$ cat config.mk
export PLATFORM = ihp-sg13g2
export DESIGN_NAME = ft245_sync_tx
export DESIGN_NICKNAME = d
export VERILOG_FILES = /design/src/rtl/ft245_sync_tx.sv
export SDC_FILE = /design/constraint.sdc
export NUM_CORES = 1
export LEC_CHECK = 0
export ABC_AREA = 1
export BUFFER_PORTS_ARGS = -buffer_cell sg13g2_buf_2
export CELL_PAD_IN_SITES_DETAIL_PLACEMENT = 1
export CELL_PAD_IN_SITES_GLOBAL_PLACEMENT = 2
export CORE_ASPECT_RATIO = 1.4
export CORE_MARGIN = 20
export CORE_UTILIZATION = 40
export CTS_BUF_LIST = sg13g2_buf_4
export CTS_CLUSTER_SIZE = 6
export DETAILED_ROUTE_END_ITERATION = 10
export PLACE_DENSITY_LB_ADDON = 0.1
export SLEW_MARGIN = 0
export SYNTH_ARGS = -nofsm -noshare
export SYNTH_HDL_FRONTEND = slang
export SYNTH_SLANG_ARGS = --single-unit
$ cat constraint.sdc
create_clock -name ft_clkout -period 1.4 [get_ports ft_clkout]
set_input_delay 0.21 -clock ft_clkout [delete_from_list [all_inputs] [get_ports ft_clkout]]
set_output_delay 0.21 -clock ft_clkout [all_outputs]
set_load 0.01 [all_outputs]
$ cat src/rtl/ft245_sync_tx.sv
// ----------------------------------------------------------------------------
// ft245_sync_tx
//   Transmit (FPGA -> host) side of the FT232H FT245 synchronous FIFO
//   interface. Bytes from the controller are buffered in a small FIFO and
//   written to the FT232H with the ft_wr_n / ft_txe_n handshake. ft_bus is
//   shared with the receive path; an external arbiter grants it and the top
//   level builds the tristate from ft_data_oe.
//
//   Optional feature macro: FT_SIWU_EN
//     defined   : pulse ft_siwu_n low for one cycle after SIWU_IDLE idle cycles
//                 following a drain, so short packets are flushed at once.
//     undefined : ft_siwu_n is held at 1 and no idle counter exists.
//
// Ports
//   ft_clkout   in   60 MHz FT232H clock, sole clock
//   rst_n       in   synchronous active-low reset
//   s_data      in   byte to transmit
//   s_valid     in   s_data valid
//   s_ready     out  FIFO can accept a byte (registered)
//   bus_grant   in   arbiter grants ft_bus to this transmitter
//   tx_req      out  FIFO non-empty, bus wanted (registered)
//   ft_txe_n    in   FT232H transmit FIFO has space, active low
//   ft_wr_n     out  FT232H write strobe, active low
//   ft_data     out  byte driven onto ft_bus
//   ft_data_oe  out  top drives ft_bus from ft_data when high
//   ft_siwu_n   out  FT232H send-immediate, active low
//   fifo_count  out  bytes held in the FIFO
// ----------------------------------------------------------------------------
module ft245_sync_tx #(
    parameter int ADDR_W    = 4,
    parameter int SIWU_IDLE = 32
) (
    input  logic              ft_clkout,
    input  logic              rst_n,
    input  logic [7:0]        s_data,
    input  logic              s_valid,
    output logic              s_ready,
    input  logic              bus_grant,
    output logic              tx_req,
    input  logic              ft_txe_n,
    output logic              ft_wr_n,
    output logic [7:0]        ft_data,
    output logic              ft_data_oe,
    output logic              ft_siwu_n,
    output logic [ADDR_W:0]   fifo_count
);

    localparam int              DEPTH   = 1 << ADDR_W;
    localparam logic [ADDR_W:0] DEPTH_C = (ADDR_W+1)'(DEPTH);

    localparam logic [1:0] S_IDLE  = 2'd0;
    localparam logic [1:0] S_ARM   = 2'd1;
    localparam logic [1:0] S_WRITE = 2'd2;

    logic [1:0]        state, state_nxt;
    logic [7:0]        mem [DEPTH];
    logic [ADDR_W-1:0] wr_ptr, rd_ptr, rd_nxt;
    logic              push, pop, wr_n_nxt;
    logic [ADDR_W:0]   remain, cnt_nxt;

    assign push    = s_valid & s_ready;
    // The FT232H takes a byte only when both strobes are low at the edge.
    assign pop     = ~ft_wr_n & ~ft_txe_n;
    assign rd_nxt  = rd_ptr + ADDR_W'(pop);
    // Bytes still buffered once this edge's pop is accounted for. A byte
    // pushed at this edge is excluded: it is not in memory yet, so it cannot
    // be presented on ft_data at the next cycle.
    assign remain  = fifo_count - (ADDR_W+1)'(pop);
    assign cnt_nxt = remain + (ADDR_W+1)'(push);

    always_comb begin
        state_nxt = state;
        wr_n_nxt  = 1'b1;
        case (state)
            S_IDLE: begin
                if (bus_grant && tx_req) state_nxt = S_ARM;
            end
            S_ARM: begin
                // ARM is the bus-turnaround cycle: data driven, strobe high.
                if (bus_grant) begin
                    state_nxt = S_WRITE;
                    wr_n_nxt  = ~(~ft_txe_n & (remain != '0));
                end else begin
                    state_nxt = S_IDLE;
                end
            end
            S_WRITE: begin
                // Leaving always lands with the strobe high; a byte strobed
                // at this edge is still consumed if ft_txe_n is low.
                if (!bus_grant || remain == '0) state_nxt = S_IDLE;
                else                            wr_n_nxt  = ft_txe_n;
            end
            default: state_nxt = S_IDLE;
        endcase
    end

    always_ff @(posedge ft_clkout) begin
        if (rst_n && push) mem[wr_ptr] <= s_data;
    end

    always_ff @(posedge ft_clkout) begin
        if (!rst_n) begin
            state      <= S_IDLE;
            wr_ptr     <= '0;
            rd_ptr     <= '0;
            fifo_count <= '0;
            s_ready    <= 1'b0;
            tx_req     <= 1'b0;
            ft_wr_n    <= 1'b1;
            ft_data    <= 8'h00;
            ft_data_oe <= 1'b0;
        end else begin
            state      <= state_nxt;
            if (push) wr_ptr <= wr_ptr + 1'b1;
            rd_ptr     <= rd_nxt;
            fifo_count <= cnt_nxt;
            s_ready    <= (cnt_nxt < DEPTH_C);
            tx_req     <= (cnt_nxt != '0);
            ft_wr_n    <= wr_n_nxt;
            ft_data_oe <= (state_nxt != S_IDLE);
            // Head after this edge's pop; only loaded while the bus is ours,
            // where the entry is guaranteed to hold valid data.
            if (state_nxt != S_IDLE) ft_data <= mem[rd_nxt];
        end
    end

`ifdef FT_SIWU_EN
    localparam int CW = (SIWU_IDLE > 1) ? $clog2(SIWU_IDLE) : 1;

    logic [CW-1:0] idle_cnt;
    logic          sent;

    // Idle cycles are counted only after traffic since the last pulse, with
    // the FIFO empty and the bus released (ft_wr_n is 1 in IDLE).
    always_ff @(posedge ft_clkout) begin
        if (!rst_n) begin
            idle_cnt  <= '0;
            sent      <= 1'b0;
            ft_siwu_n <= 1'b1;
        end else begin
            ft_siwu_n <= 1'b1;
            if (pop) sent <= 1'b1;
            if (push) begin
                idle_cnt <= '0;
            end else if (state == S_IDLE && fifo_count == '0 && sent) begin
                if (idle_cnt == CW'(SIWU_IDLE - 1)) begin
                    ft_siwu_n <= 1'b0;
                    idle_cnt  <= '0;
                    sent      <= 1'b0;
                end else begin
                    idle_cnt <= idle_cnt + 1'b1;
                end
            end
        end
    end
`else
    logic unused_siwu;
    assign unused_siwu = ^SIWU_IDLE;
    assign ft_siwu_n   = 1'b1;
`endif

endmodule

==> impl_metrics.prom, run 1 <==
# TYPE chip_impl_metric gauge
chip_impl_metric{name="final_min_period_over_clock_period",unit="%"} 104
chip_impl_metric{name="fp.dieH",unit="µm"} 262
chip_impl_metric{name="htree_levels",unit=""} 5
chip_impl_metric{name="synth_seq_cells",unit=""} 155
chip_impl_metric{name="detail_route.wirelength",unit="µm"} 32600
chip_impl_metric{name="cts_inserted_buffers",unit=""} 49
chip_impl_metric{name="detail-route-antenna-nets",unit=""} 0
chip_impl_metric{name="drt-vias-per-instance",unit=""} 5.51
chip_impl_metric{name="report.final.slew_viol_count",unit=""} 0
chip_impl_info{name="crit_chain",value="nor2_2, buf_2, xor2_1, buf_8, buf_8, nand3_1, nand3_1, nand3_1, nand2_1, nor2b_1, nor2b_1"} 1
chip_impl_info{name="grt_most_used_layer",value="Metal2"} 1
chip_impl_metric{name="dr_wl_metal3",unit="µm"} 12600
chip_impl_metric{name="tapCellCount",unit=""} 0
chip_impl_metric{name="total_length_of_routed_metal4_wires",unit="µm"} 449
chip_impl_metric{name="placement_rows",unit=""} 57
chip_impl_metric{name="yosysWarningCount",unit=""} 1
chip_impl_metric{name="placement.cell_area",unit="µm²"} 16400
chip_impl_info{name="worst_setup_path_start_kind",value="register"} 1
chip_impl_info{name="capturing_instance_or_port_of_the_critical_path",value="ft_data[2]$_SDFFE_PN0P_"} 1
chip_impl_info{name="min_path_type",value="input pin to register"} 1
chip_impl_metric{name="core_area",unit="µm²"} 34000
chip_impl_metric{name="wl_metal2",unit="µm"} 19600
chip_impl_info{name="tritoncts",value="done"} 1
chip_impl_metric{name="worst_pin_slew",unit="ps"} 345
chip_impl_metric{name="crit_cells",unit=""} 11
chip_impl_metric{name="setup_violations",unit=""} 8
chip_impl_metric{name="finalWorstPathRequiredPeriod",unit="ps"} 1450
chip_impl_metric{name="power_density",unit="nW/µm²"} 527
chip_impl_metric{name="drt-wirelength-per-cell",unit="µm"} 26.9
chip_impl_info{name="status",value="finished with violations"} 1
chip_impl_metric{name="drt_iter0_drc",unit=""} 286
chip_impl_metric{name="grt_pass1_wl",unit="µm"} 49300
chip_impl_metric{name="synth_top_cell_area_share",unit="%"} 54.1
chip_impl_info{name="rr_startpoint",value="ft_wr_n$_SDFF_PN1_"} 1
chip_impl_metric{name="ff2ff_path_depth",unit=""} 11
chip_impl_metric{name="cp.required",unit="ps"} 1680
chip_impl_info{name="start_point_of_the_worst_min_delay_path",value="s_data[6]"} 1
chip_impl_info{name="cp_top_family",value="simple AND/OR/NAND/NOR gates"} 1
chip_impl_metric{name="synth_area",unit="µm²"} 14000
chip_impl_metric{name="via_count",unit=""} 6694
chip_impl_metric{name="initial_antenna_violation_count",unit=""} 0
chip_impl_info{name="violations",value="fanout limit, setup timing"} 1
chip_impl_metric{name="syn-instance-count",unit=""} 884
chip_impl_metric{name="antenna_cells_inserted",unit=""} 0
chip_impl_metric{name="hold-worst-slack",unit="ps"} 49.0
chip_impl_metric{name="timing.slew.headroom",unit="%"} 86.3
chip_impl_info{name="setup_repair_after_global_routing_missed_its_margin",value="true"} 1
chip_impl_metric{name="critPathArrivalTime",unit="ps"} 1730
chip_impl_metric{name="initial_core_utilization",unit="%"} 41.2
chip_impl_info{name="worst_setup_path_startpoint",value="ft_wr_n$_SDFF_PN1_"} 1
chip_impl_metric{name="timing_hold_violations_final",unit=""} 0
chip_impl_info{name="most_frequent_cells_in_the_layout",value="sg13g2_tiehi, sg13g2_dfrbpq_1, sg13g2_nand2_1, sg13g2_o21ai_1, sg13g2_nand3_1"} 1
chip_impl_metric{name="clock-skew-final",unit="ps"} 17.7
chip_impl_metric{name="drcViolationCount",unit=""} 0
chip_impl_metric{name="globalRoutemetal4Util",unit="%"} 0
chip_impl_metric{name="first_global_vias",unit=""} 6990
chip_impl_metric{name="floorplan.io_pins",unit=""} 31
chip_impl_metric{name="worst_skew_pair.late_latency",unit="ps"} 400
chip_impl_metric{name="synth_seq_area_share",unit="%"} 54.1
chip_impl_metric{name="layout.filler_cells",unit=""} 2384
chip_impl_metric{name="metal3_usage",unit="%"} 11.8
chip_impl_metric{name="syn-mean-instance-area",unit="µm²"} 15.9
chip_impl_info{name="crit_path_frequent_cell",value="sg13g2_nand3_1"} 1
chip_impl_metric{name="grtUsagemetal2",unit="%"} 23.5
chip_impl_info{name="regToRegEndpoint",value="ft_data[2]$_SDFFE_PN0P_"} 1
chip_impl_metric{name="drive_gt1_share",unit="%"} 15.0
chip_impl_info{name="timing.critical_path.to_type",value="register"} 1
chip_impl_info{name="worst_path_max_delay_cell",value="sg13g2_dfrbpq_2"} 1
chip_impl_metric{name="final_critical_path_setup_slack",unit="ps"} -49.4
chip_impl_metric{name="die_w",unit="µm"} 198
chip_impl_info{name="mostFrequentLayoutCell",value="sg13g2_tiehi"} 1
chip_impl_info{name="top_cells_by_area_in_the_synthesized_netlist",value="sg13g2_dfrbpq_1, sg13g2_o21ai_1, sg13g2_nand3_1"} 1
chip_impl_metric{name="ys_types",unit=""} 25
chip_impl_info{name="worstSetupPathType",value="register to register"} 1
chip_impl_metric{name="hold_crit_depth",unit=""} 3
chip_impl_metric{name="path_clk_slew",unit="ps"} 40
chip_impl_metric{name="drv_fanout",unit=""} 1
chip_impl_metric{name="timing.max_cap.violations",unit=""} 0
chip_impl_info{name="root_buffer",value="sg13g2_buf_4"} 1
chip_impl_metric{name="p_total",unit="mW"} 9.26
chip_impl_metric{name="fin_area",unit="µm²"} 17600
chip_impl_metric{name="detailed_place_hpwl",unit="µm"} 24800
chip_impl_metric{name="firstDrtPassIters",unit=""} 4
chip_impl_metric{name="synthToLayoutAreaGrowth",unit="%"} 25.3
chip_impl_metric{name="place_ws",unit="ps"} -190
chip_impl_metric{name="fmax",unit="MHz"} 690
chip_impl_metric{name="final_nets",unit=""} 1224
chip_impl_metric{name="clock-sinks",unit=""} 155
chip_impl_metric{name="buffer_ports.inserted",unit=""} 29
chip_impl_metric{name="routabilityCongestion",unit=""} 0.463
chip_impl_metric{name="ir_worst_vdd",unit="mV"} 7.23
chip_impl_info{name="yosys.area.top_type",value="sg13g2_dfrbpq_1"} 1
chip_impl_metric{name="globalRouteOverflowTotal",unit=""} 0
chip_impl_metric{name="clock_path_buffers",unit=""} 3
chip_impl_metric{name="worst-r2r-setup-slack",unit="ps"} -50
chip_impl_metric{name="die_area",unit="µm²"} 51900
chip_impl_metric{name="cp_num_buf_inv",unit=""} 3
chip_impl_metric{name="critical_path_peak_fanout",unit=""} 8
chip_impl_metric{name="slowest_stage_delay_cp",unit="ps"} 190
chip_impl_metric{name="power_leakage",unit="nW"} 1000
chip_impl_metric{name="grt_max_degree",unit=""} 17
chip_impl_metric{name="grt.total_usage",unit="%"} 8.51
chip_impl_metric{name="post-route-util",unit="%"} 51.7
[state kept, by name (all words and copies together) (netlist names)]
name        cells
tx_req          1
mem           128
ft_data         8
s_ready         1
ft_wr_n         1
wr_ptr          4
rd_ptr          4
state           2
fifo_count      5
ft_data_oe      1
[report_power, final]
| group | switching (mW) | internal (mW) |
|---|---|---|
| registers | 0.0650 | 6.22 |
| clock network | 1.16 | 1.29 |
| logic | 0.316 | 0.206 |
| total | 1.55 | 7.72 |
[cell families (layout without fill, tap and decap cells)]
group	Yosys count	after routing	share of synthesized area [%]
simple gates	462	462	29.2
flops	155	155	54.1
compound gates	144	144	9.31
buf+inv	111	286	6.22
xor+xnor	11	11	1.14
other cells	1	156	0.0517
[per-layer routing]
| layer | up-vias | part of all wire, % |
|---|---|---|
| Metal1 | 3560 | - |
| Metal2 | 3070 | 60 |
| Metal3 | 64 | 39 |
| Metal4 | 0 | 1.4 |
| Metal5 | - | 0 |
[synth_stat cells (all sizes together)]
library cell,count
dfrbpq,155
nor3,4
tiehi,1
nor2b,18
nand3,128
nand4,1
nand2b,68
inv,40
xor2,3
a21oi,11
buf,71
and2,2
nor2,33
nand3b,56
xnor2,8
o21ai,133
nand2,152
[cell type report]
| cell class | count | area, µm² | share of cell area, % |
|---|---|---|---|
| inverter | 40 | 234 | 1.33 |
| sequential | 155 | 7600 | 43.2 |
| multi-input combinational | 617 | 5610 | 31.9 |
| timing repair buffer | 192 | 2270 | 12.9 |
| clock buffer | 49 | 711 | 4.05 |
| tie | 156 | 1130 | 6.44 |
| clock inverter | 5 | 27.2 | 0.155 |
[worst min-delay path, stage by stage]
cell and delay [ps]:
sg13g2_buf_2 60, sg13g2_inv_1 60, sg13g2_o21ai_1 70
[how the worst min path moves through the flow]
stage / end / slack [ps]
2_1_floorplan: mem[12][0]$_DFFE_PP_ / 270
3_3_place_gp: mem[12][1]$_DFFE_PP_ / 270
3_5_place_dp: mem[15][0]$_DFFE_PP_ / 280
4_1_cts: mem[3][0]$_DFFE_PP_ / 10
5_1_grt: wr_ptr[0]$_SDFFE_PN0P_ / 40
6_report: mem[4][6]$_DFFE_PP_ / 50
[through the flow]
stage	TNS [ps]	cells
after floorplan	0	1039
after global placement	-1110	1143
after detailed placement	-1410	1143
after CTS	-309	1205
after global routing	-1240	1214
final	-268	1214
[repair_timing]
| item | CTS | global route |
|---|---|---|
| gates cloned | 0 | 0 |
| setup buffers | 7 | 8 |
| endpoints found under the setup margin | 9 | 14 |
| hold endpoints to repair | 1 | 1 |
| resized for setup | 14 | 27 |
| pin swaps | 16 | 16 |
| hold buffers | 1 | 1 |
No activity file was read; power rests on OpenSTA's default activity.
==> run 2, diff against run 1 <==
--- a/config.mk
+++ b/config.mk
@@ -16,6 +16,7 @@
 export CTS_CLUSTER_SIZE = 6
 export DETAILED_ROUTE_END_ITERATION = 10
 export PLACE_DENSITY_LB_ADDON = 0.1
+export SETUP_SLACK_MARGIN = 0.05
 export SLEW_MARGIN = 0
 export SYNTH_ARGS = -nofsm -noshare
 export SYNTH_HDL_FRONTEND = slang
==> impl_metrics.prom, run 2 (synthesis gave the netlist of run 1 again) <==
# TYPE chip_impl_metric gauge
chip_impl_metric{name="place_ws",unit="ps"} -190
chip_impl_metric{name="clock-skew-final",unit="ps"} 15.5
chip_impl_metric{name="timing.max_cap.violations",unit=""} 0
chip_impl_info{name="most_frequent_cells_in_the_layout",value="sg13g2_tiehi, sg13g2_dfrbpq_1, sg13g2_nand2_1, sg13g2_o21ai_1, sg13g2_nand3_1"} 1
chip_impl_metric{name="die_w",unit="µm"} 198
chip_impl_metric{name="firstDrtPassIters",unit=""} 4
chip_impl_info{name="timing.critical_path.to_type",value="register"} 1
chip_impl_metric{name="globalRouteOverflowTotal",unit=""} 0
chip_impl_metric{name="largest_reg_flops",unit=""} 128
chip_impl_metric{name="final_min_period_over_clock_period",unit="%"} 104
chip_impl_metric{name="worst_pin_slew",unit="ps"} 326
chip_impl_info{name="largest-register",value="mem"} 1
chip_impl_metric{name="drcViolationCount",unit=""} 0
chip_impl_metric{name="drt_iter0_drc",unit=""} 286
chip_impl_metric{name="first_global_vias",unit=""} 6990
chip_impl_metric{name="fp.dieH",unit="µm"} 262
chip_impl_metric{name="report.final.slew_viol_count",unit=""} 0
chip_impl_metric{name="slowest_stage_delay_cp",unit="ps"} 190
chip_impl_metric{name="grt_pass1_wl",unit="µm"} 49300
chip_impl_metric{name="finalSetupTns",unit="ps"} -309
chip_impl_metric{name="floorplan.io_pins",unit=""} 31
chip_impl_metric{name="initial_core_utilization",unit="%"} 41.2
chip_impl_metric{name="buffer_ports.inserted",unit=""} 29
chip_impl_metric{name="synthToLayoutAreaGrowth",unit="%"} 26.0
chip_impl_metric{name="initial_antenna_violation_count",unit=""} 0
chip_impl_info{name="top_regs",value="mem: 128 flops, ft_data: 8 flops, fifo_count: 5 flops"} 1
chip_impl_info{name="worst_setup_path_start_kind",value="register"} 1
chip_impl_metric{name="clock-sinks",unit=""} 155
chip_impl_metric{name="grt.total_usage",unit="%"} 8.51
chip_impl_metric{name="timing.slew.headroom",unit="%"} 87.0
chip_impl_metric{name="hold-worst-slack",unit="ps"} 54.1
chip_impl_metric{name="detail-route-antenna-nets",unit=""} 0
chip_impl_metric{name="detailed_place_hpwl",unit="µm"} 24800
chip_impl_info{name="mostFrequentLayoutCell",value="sg13g2_tiehi"} 1
chip_impl_metric{name="timing_hold_violations_final",unit=""} 0
chip_impl_metric{name="placement_rows",unit=""} 57
chip_impl_info{name="crit_chain",value="nor2_2, nand3_1, nand2b_1, buf_4, buf_8, buf_2, nand3b_1, nand3_1, nand3_1, nand3_1, nor2b_1, nor2b_1"} 1
chip_impl_metric{name="die_area",unit="µm²"} 51900
chip_impl_metric{name="routabilityCongestion",unit=""} 0.463
chip_impl_metric{name="antenna_cells_inserted",unit=""} 0
chip_impl_info{name="worst_path_max_delay_cell",value="sg13g2_dfrbpq_2"} 1
chip_impl_metric{name="drt-wirelength-per-cell",unit="µm"} 26.8
chip_impl_metric{name="grt_max_degree",unit=""} 17
chip_impl_metric{name="worst_skew_pair.late_latency",unit="ps"} 400
chip_impl_metric{name="cts_inserted_buffers",unit=""} 49
chip_impl_metric{name="finalWorstPathRequiredPeriod",unit="ps"} 1460
chip_impl_metric{name="drive_gt1_share",unit="%"} 15.4
chip_impl_info{name="tritoncts",value="done"} 1
chip_impl_metric{name="cp.required",unit="ps"} 1680
chip_impl_metric{name="power_density",unit="nW/µm²"} 523
chip_impl_metric{name="detail_route.wirelength",unit="µm"} 32700
chip_impl_metric{name="core_area",unit="µm²"} 34000
chip_impl_metric{name="critPathArrivalTime",unit="ps"} 1740
chip_impl_metric{name="drt-vias-per-instance",unit=""} 5.55
chip_impl_metric{name="placement.cell_area",unit="µm²"} 16400
chip_impl_metric{name="fmax",unit="MHz"} 687
chip_impl_info{name="min_path_type",value="input pin to register"} 1
chip_impl_metric{name="ir_worst_vdd",unit="mV"} 7.23
chip_impl_info{name="status",value="finished with violations"} 1
chip_impl_info{name="violations",value="fanout limit, setup timing"} 1
chip_impl_metric{name="post-route-util",unit="%"} 52.0
chip_impl_metric{name="htree_levels",unit=""} 5
chip_impl_metric{name="critical_path_peak_fanout",unit=""} 8
chip_impl_metric{name="via_count",unit=""} 6761
chip_impl_info{name="crit_path_frequent_cell",value="sg13g2_nand3_1"} 1
chip_impl_metric{name="drv_fanout",unit=""} 1
chip_impl_metric{name="setup_violations",unit=""} 8
chip_impl_metric{name="layoutNonFillerInstCount",unit=""} 1218
chip_impl_info{name="setup_repair_after_global_routing_missed_its_margin",value="true"} 1
chip_impl_metric{name="final_nets",unit=""} 1228
chip_impl_metric{name="clock_path_buffers",unit=""} 3
chip_impl_metric{name="tapCellCount",unit=""} 0
chip_impl_metric{name="worst-r2r-setup-slack",unit="ps"} -60
chip_impl_info{name="root_buffer",value="sg13g2_buf_4"} 1
chip_impl_metric{name="final_critical_path_setup_slack",unit="ps"} -56.6
chip_impl_metric{name="place.detailed.instances",unit=""} 1143
chip_impl_info{name="worstSetupPathType",value="register to register"} 1
chip_impl_metric{name="power_leakage",unit="nW"} 995
chip_impl_metric{name="p_total",unit="mW"} 9.25
chip_impl_metric{name="fin_area",unit="µm²"} 17700
chip_impl_metric{name="path_clk_slew",unit="ps"} 40
run 2: changes by cell type in the layout (fill, tap and decap cells not counted), sizes merged:
| cell | previous run | this run |
|---|---|---|
| buf | 239 | 243 |
run 2: where the power goes:
| group | total [mW] | switching, mW | internal, mW |
|---|---|---|---|
| Sequential | 6.29 | 0.0647 | 6.22 |
| Clock | 2.44 | 1.15 | 1.29 |
| Combinational | 0.524 | 0.316 | 0.209 |
| Total | 9.25 | 1.53 | 7.72 |
run 2: area by class of cell:
type / count / area (µm²)
sequential: 155 / 7600
timing repair buffer: 196 / 2360
inverter: 40 / 234
tie: 156 / 1130
fill: 2382 / 16300
multi-input combinational: 617 / 5620
clock inverter: 5 / 27.2
clock buffer: 49 / 711
run 2: worst max-delay path, delay by kind of cell (launching register included):
family                 cells  cell delay, ps
buffers and inverters      3             360
DFF                        1             190
and+or+nand+nor            9             810
run 2: layer usage:
metal	wire length, µm	global-route usage [%]	vias to the layer above
Metal4	722	0	5
Metal5	81	0	-
Metal2	19500	23.5	3103
Metal1	-	-	3573
Metal3	12400	11.8	80
run 2: final timing paths:
| path | startpoint | end | depth (start not counted) |
|---|---|---|---|
| hold reg to reg | mem[1][6]$_DFFE_PP_ | mem[1][6]$_DFFE_PP_ | 2 |
| hold / removal | s_data[6] | mem[4][6]$_DFFE_PP_ | 3 |
| setup / recovery | ft_wr_n$_SDFF_PN1_ | ft_data[4]$_SDFFE_PN0P_ | 12 |
| setup reg to reg | ft_wr_n$_SDFF_PN1_ | ft_data[4]$_SDFFE_PN0P_ | 12 |
run 2: repair_timing:
action / CTS / global route
setup buffers: 7 / 12
gates cloned: 0 / 0
hold endpoints to repair: 1 / 1
pin swaps: 16 / 16
resized for setup: 14 / 35
endpoints found under the setup margin: 10 / 19
hold buffers: 1 / 1
==> run 3, diff against run 2 <==
--- a/config.mk
+++ b/config.mk
@@ -11,7 +11,7 @@
 export CELL_PAD_IN_SITES_GLOBAL_PLACEMENT = 2
 export CORE_ASPECT_RATIO = 1.4
 export CORE_MARGIN = 20
-export CORE_UTILIZATION = 40
+export CORE_UTILIZATION = 42
 export CTS_BUF_LIST = sg13g2_buf_4
 export CTS_CLUSTER_SIZE = 6
 export DETAILED_ROUTE_END_ITERATION = 10
==> impl_metrics.prom, run 3 (synthesis gave the netlist of run 1 again) <==
# TYPE chip_impl_metric gauge
chip_impl_metric{name="first_global_vias",unit=""} 7084
chip_impl_metric{name="timing.max_cap.violations",unit=""} 0
chip_impl_info{name="largest-register",value="mem"} 1
chip_impl_metric{name="final_min_period_over_clock_period",unit="%"} 106
chip_impl_info{name="top_regs",value="mem: 128 flops, ft_data: 8 flops, fifo_count: 5 flops"} 1
chip_impl_metric{name="finalWorstPathRequiredPeriod",unit="ps"} 1480
chip_impl_info{name="violations",value="fanout limit, setup timing"} 1
chip_impl_metric{name="worst_skew_pair.late_latency",unit="ps"} 400
chip_impl_metric{name="drt_iter0_drc",unit=""} 332
chip_impl_metric{name="initial_antenna_violation_count",unit=""} 0
chip_impl_metric{name="htree_levels",unit=""} 5
chip_impl_metric{name="power_leakage",unit="nW"} 913
chip_impl_metric{name="power_density",unit="nW/µm²"} 529
chip_impl_metric{name="cts_inserted_buffers",unit=""} 49
chip_impl_info{name="setup_repair_after_global_routing_missed_its_margin",value="true"} 1
chip_impl_metric{name="timing.slew.headroom",unit="%"} 86.9
chip_impl_info{name="root_buffer",value="sg13g2_buf_4"} 1
chip_impl_metric{name="die_w",unit="µm"} 194
chip_impl_metric{name="ir_worst_vdd",unit="mV"} 12.3
chip_impl_metric{name="grt_pass1_wl",unit="µm"} 49300
chip_impl_metric{name="detail_route.wirelength",unit="µm"} 32100
chip_impl_metric{name="critical_path_peak_fanout",unit=""} 8
chip_impl_info{name="hold_end",value="mem[9][7]$_DFFE_PP_"} 1
chip_impl_metric{name="clock_path_buffers",unit=""} 3
chip_impl_metric{name="synthToLayoutAreaGrowth",unit="%"} 24.5
chip_impl_metric{name="fmax",unit="MHz"} 676
chip_impl_metric{name="drt-wirelength-per-cell",unit="µm"} 26.3
chip_impl_metric{name="core_area",unit="µm²"} 32600
chip_impl_info{name="start_point_of_the_worst_min_delay_path",value="s_data[7]"} 1
chip_impl_metric{name="ff2ff_path_depth",unit=""} 11
chip_impl_metric{name="drcViolationCount",unit=""} 0
chip_impl_metric{name="path_clk_slew",unit="ps"} 40
chip_impl_metric{name="fp.dieH",unit="µm"} 256
chip_impl_metric{name="largest_reg_flops",unit=""} 128
chip_impl_metric{name="floorplan.io_pins",unit=""} 31
chip_impl_metric{name="post-route-util",unit="%"} 53.5
chip_impl_metric{name="hold_crit_depth",unit=""} 3
chip_impl_metric{name="clock-skew-final",unit="ps"} 12.9
chip_impl_metric{name="firstDrtPassIters",unit=""} 4
chip_impl_metric{name="clock-sinks",unit=""} 155
chip_impl_info{name="min_path_type",value="input pin to register"} 1
chip_impl_metric{name="layoutNonFillerInstCount",unit=""} 1218
chip_impl_info{name="worst_setup_path_start_kind",value="register"} 1
chip_impl_info{name="most_frequent_cells_in_the_layout",value="sg13g2_tiehi, sg13g2_dfrbpq_1, sg13g2_nand2_1, sg13g2_o21ai_1, sg13g2_nand3_1"} 1
chip_impl_metric{name="drt-vias-per-instance",unit=""} 5.49
chip_impl_metric{name="cp.required",unit="ps"} 1680
chip_impl_metric{name="drv_fanout",unit=""} 1
chip_impl_metric{name="grt_max_degree",unit=""} 17
chip_impl_metric{name="die_area",unit="µm²"} 49800
chip_impl_metric{name="final_critical_path_setup_slack",unit="ps"} -78.6
chip_impl_info{name="tritoncts",value="done"} 1
chip_impl_metric{name="globalRouteOverflowTotal",unit=""} 0
chip_impl_info{name="worstSetupPathType",value="register to register"} 1
chip_impl_metric{name="worst_pin_slew",unit="ps"} 328
chip_impl_metric{name="setup_violations",unit=""} 8
chip_impl_metric{name="detailed_place_hpwl",unit="µm"} 24600
chip_impl_metric{name="drive_gt1_share",unit="%"} 14.3
chip_impl_metric{name="report.final.slew_viol_count",unit=""} 0
chip_impl_info{name="status",value="finished with violations"} 1
chip_impl_metric{name="tapCellCount",unit=""} 0
chip_impl_metric{name="placement_rows",unit=""} 56
chip_impl_metric{name="buffer_ports.inserted",unit=""} 29
chip_impl_metric{name="grt.total_usage",unit="%"} 8.78
chip_impl_info{name="timing.critical_path.to_type",value="register"} 1
chip_impl_metric{name="routabilityCongestion",unit=""} 0.483
chip_impl_metric{name="worst-r2r-setup-slack",unit="ps"} -80
chip_impl_metric{name="timing_hold_violations_final",unit=""} 0
chip_impl_metric{name="via_count",unit=""} 6681
chip_impl_metric{name="critPathArrivalTime",unit="ps"} 1750
chip_impl_metric{name="final_nets",unit=""} 1228
chip_impl_metric{name="place_ws",unit="ps"} -220
chip_impl_metric{name="detail-route-antenna-nets",unit=""} 0
chip_impl_info{name="regToRegEndpoint",value="ft_data[1]$_SDFFE_PN0P_"} 1
chip_impl_metric{name="place.detailed.instances",unit=""} 1145
chip_impl_info{name="rr_startpoint",value="ft_wr_n$_SDFF_PN1_"} 1
chip_impl_metric{name="initial_core_utilization",unit="%"} 43.0
chip_impl_info{name="mostFrequentLayoutCell",value="sg13g2_tiehi"} 1
chip_impl_metric{name="antenna_cells_inserted",unit=""} 0
-- run 3: worst max path at each step --
stage	from	to	slack, ps	cells past startpoint
after floorplan	ft_txe_n	ft_data[0]$_SDFFE_PN0P_	170	12
after global placement	ft_txe_n	ft_data[3]$_SDFFE_PN0P_	-210	14
after detailed placement	ft_txe_n	ft_data[5]$_SDFFE_PN0P_	-220	13
after CTS	ft_wr_n$_SDFF_PN1_	ft_data[0]$_SDFFE_PN0P_	-70	13
after global routing	ft_wr_n$_SDFF_PN1_	ft_data[1]$_SDFFE_PN0P_	-200	13
final	ft_wr_n$_SDFF_PN1_	ft_data[1]$_SDFFE_PN0P_	-80	11
-- run 3: per-layer routing --
layer	wire, µm	global-route usage (%)	up-vias
Metal2	18700	23.7	3057
Metal3	13000	12.7	58
Metal5	0	0	-
Metal1	-	-	3566
Metal4	415	0.0630	0
-- run 3: metrics by stage --
stage | hold WS [ps] | power, mW | TNS (ps) | instance area [µm²]
finish | 16.2 | 9.25 | -448 | 17500
global route | 1.51 | 9.58 | -1750 | 17500
CTS | 2.07 | 9.27 | -430 | 17200
detailed placement | 279 | 6.86 | -1850 | 16400
global placement | 275 | 6.85 | -1510 | 16400
floorplan | 266 | 6.65 | 0 | 15200
-- run 3: area by class of cell --
| class | instances | area, µm² |
|---|---|---|
| multi-input combinational | 617 | 5580 |
| sequential | 155 | 7600 |
| inverter | 40 | 234 |
| timing repair buffer | 196 | 2180 |
| tie | 156 | 1130 |
| clock buffer | 49 | 711 |
| fill | 2277 | 15200 |
| clock inverter | 5 | 27.2 |
-- run 3: timing repair --
item | 4_1_cts | 5_1_grt
gates resized for setup | 10 | 22
hold buffers | 1 | 0
endpoints found under the setup margin | 14 | 69
setup buffers | 6 | 12
endpoints found under the hold margin | 1 | 0
pin swaps | 7 | 12
gates cloned | 0 | 0
-- run 3: report_power, final --
group          total, mW  internal, mW  switching [mW]
combinational      0.508         0.201           0.307
clock               2.45          1.29            1.16
sequential          6.29          6.22          0.0717
-- run 3: critical path: stages (launching register included) --
cell and delay (ps):
sg13g2_dfrbpq_2 190, sg13g2_nor2_2 90, sg13g2_buf_1 100, sg13g2_xor2_1 130, sg13g2_buf_1 120, sg13g2_buf_4 130, sg13g2_buf_2 150, sg13g2_nand3_1 140
sg13g2_nand3_1 60, sg13g2_nand3_1 100, sg13g2_nor2b_1 90, sg13g2_nor2b_1 60
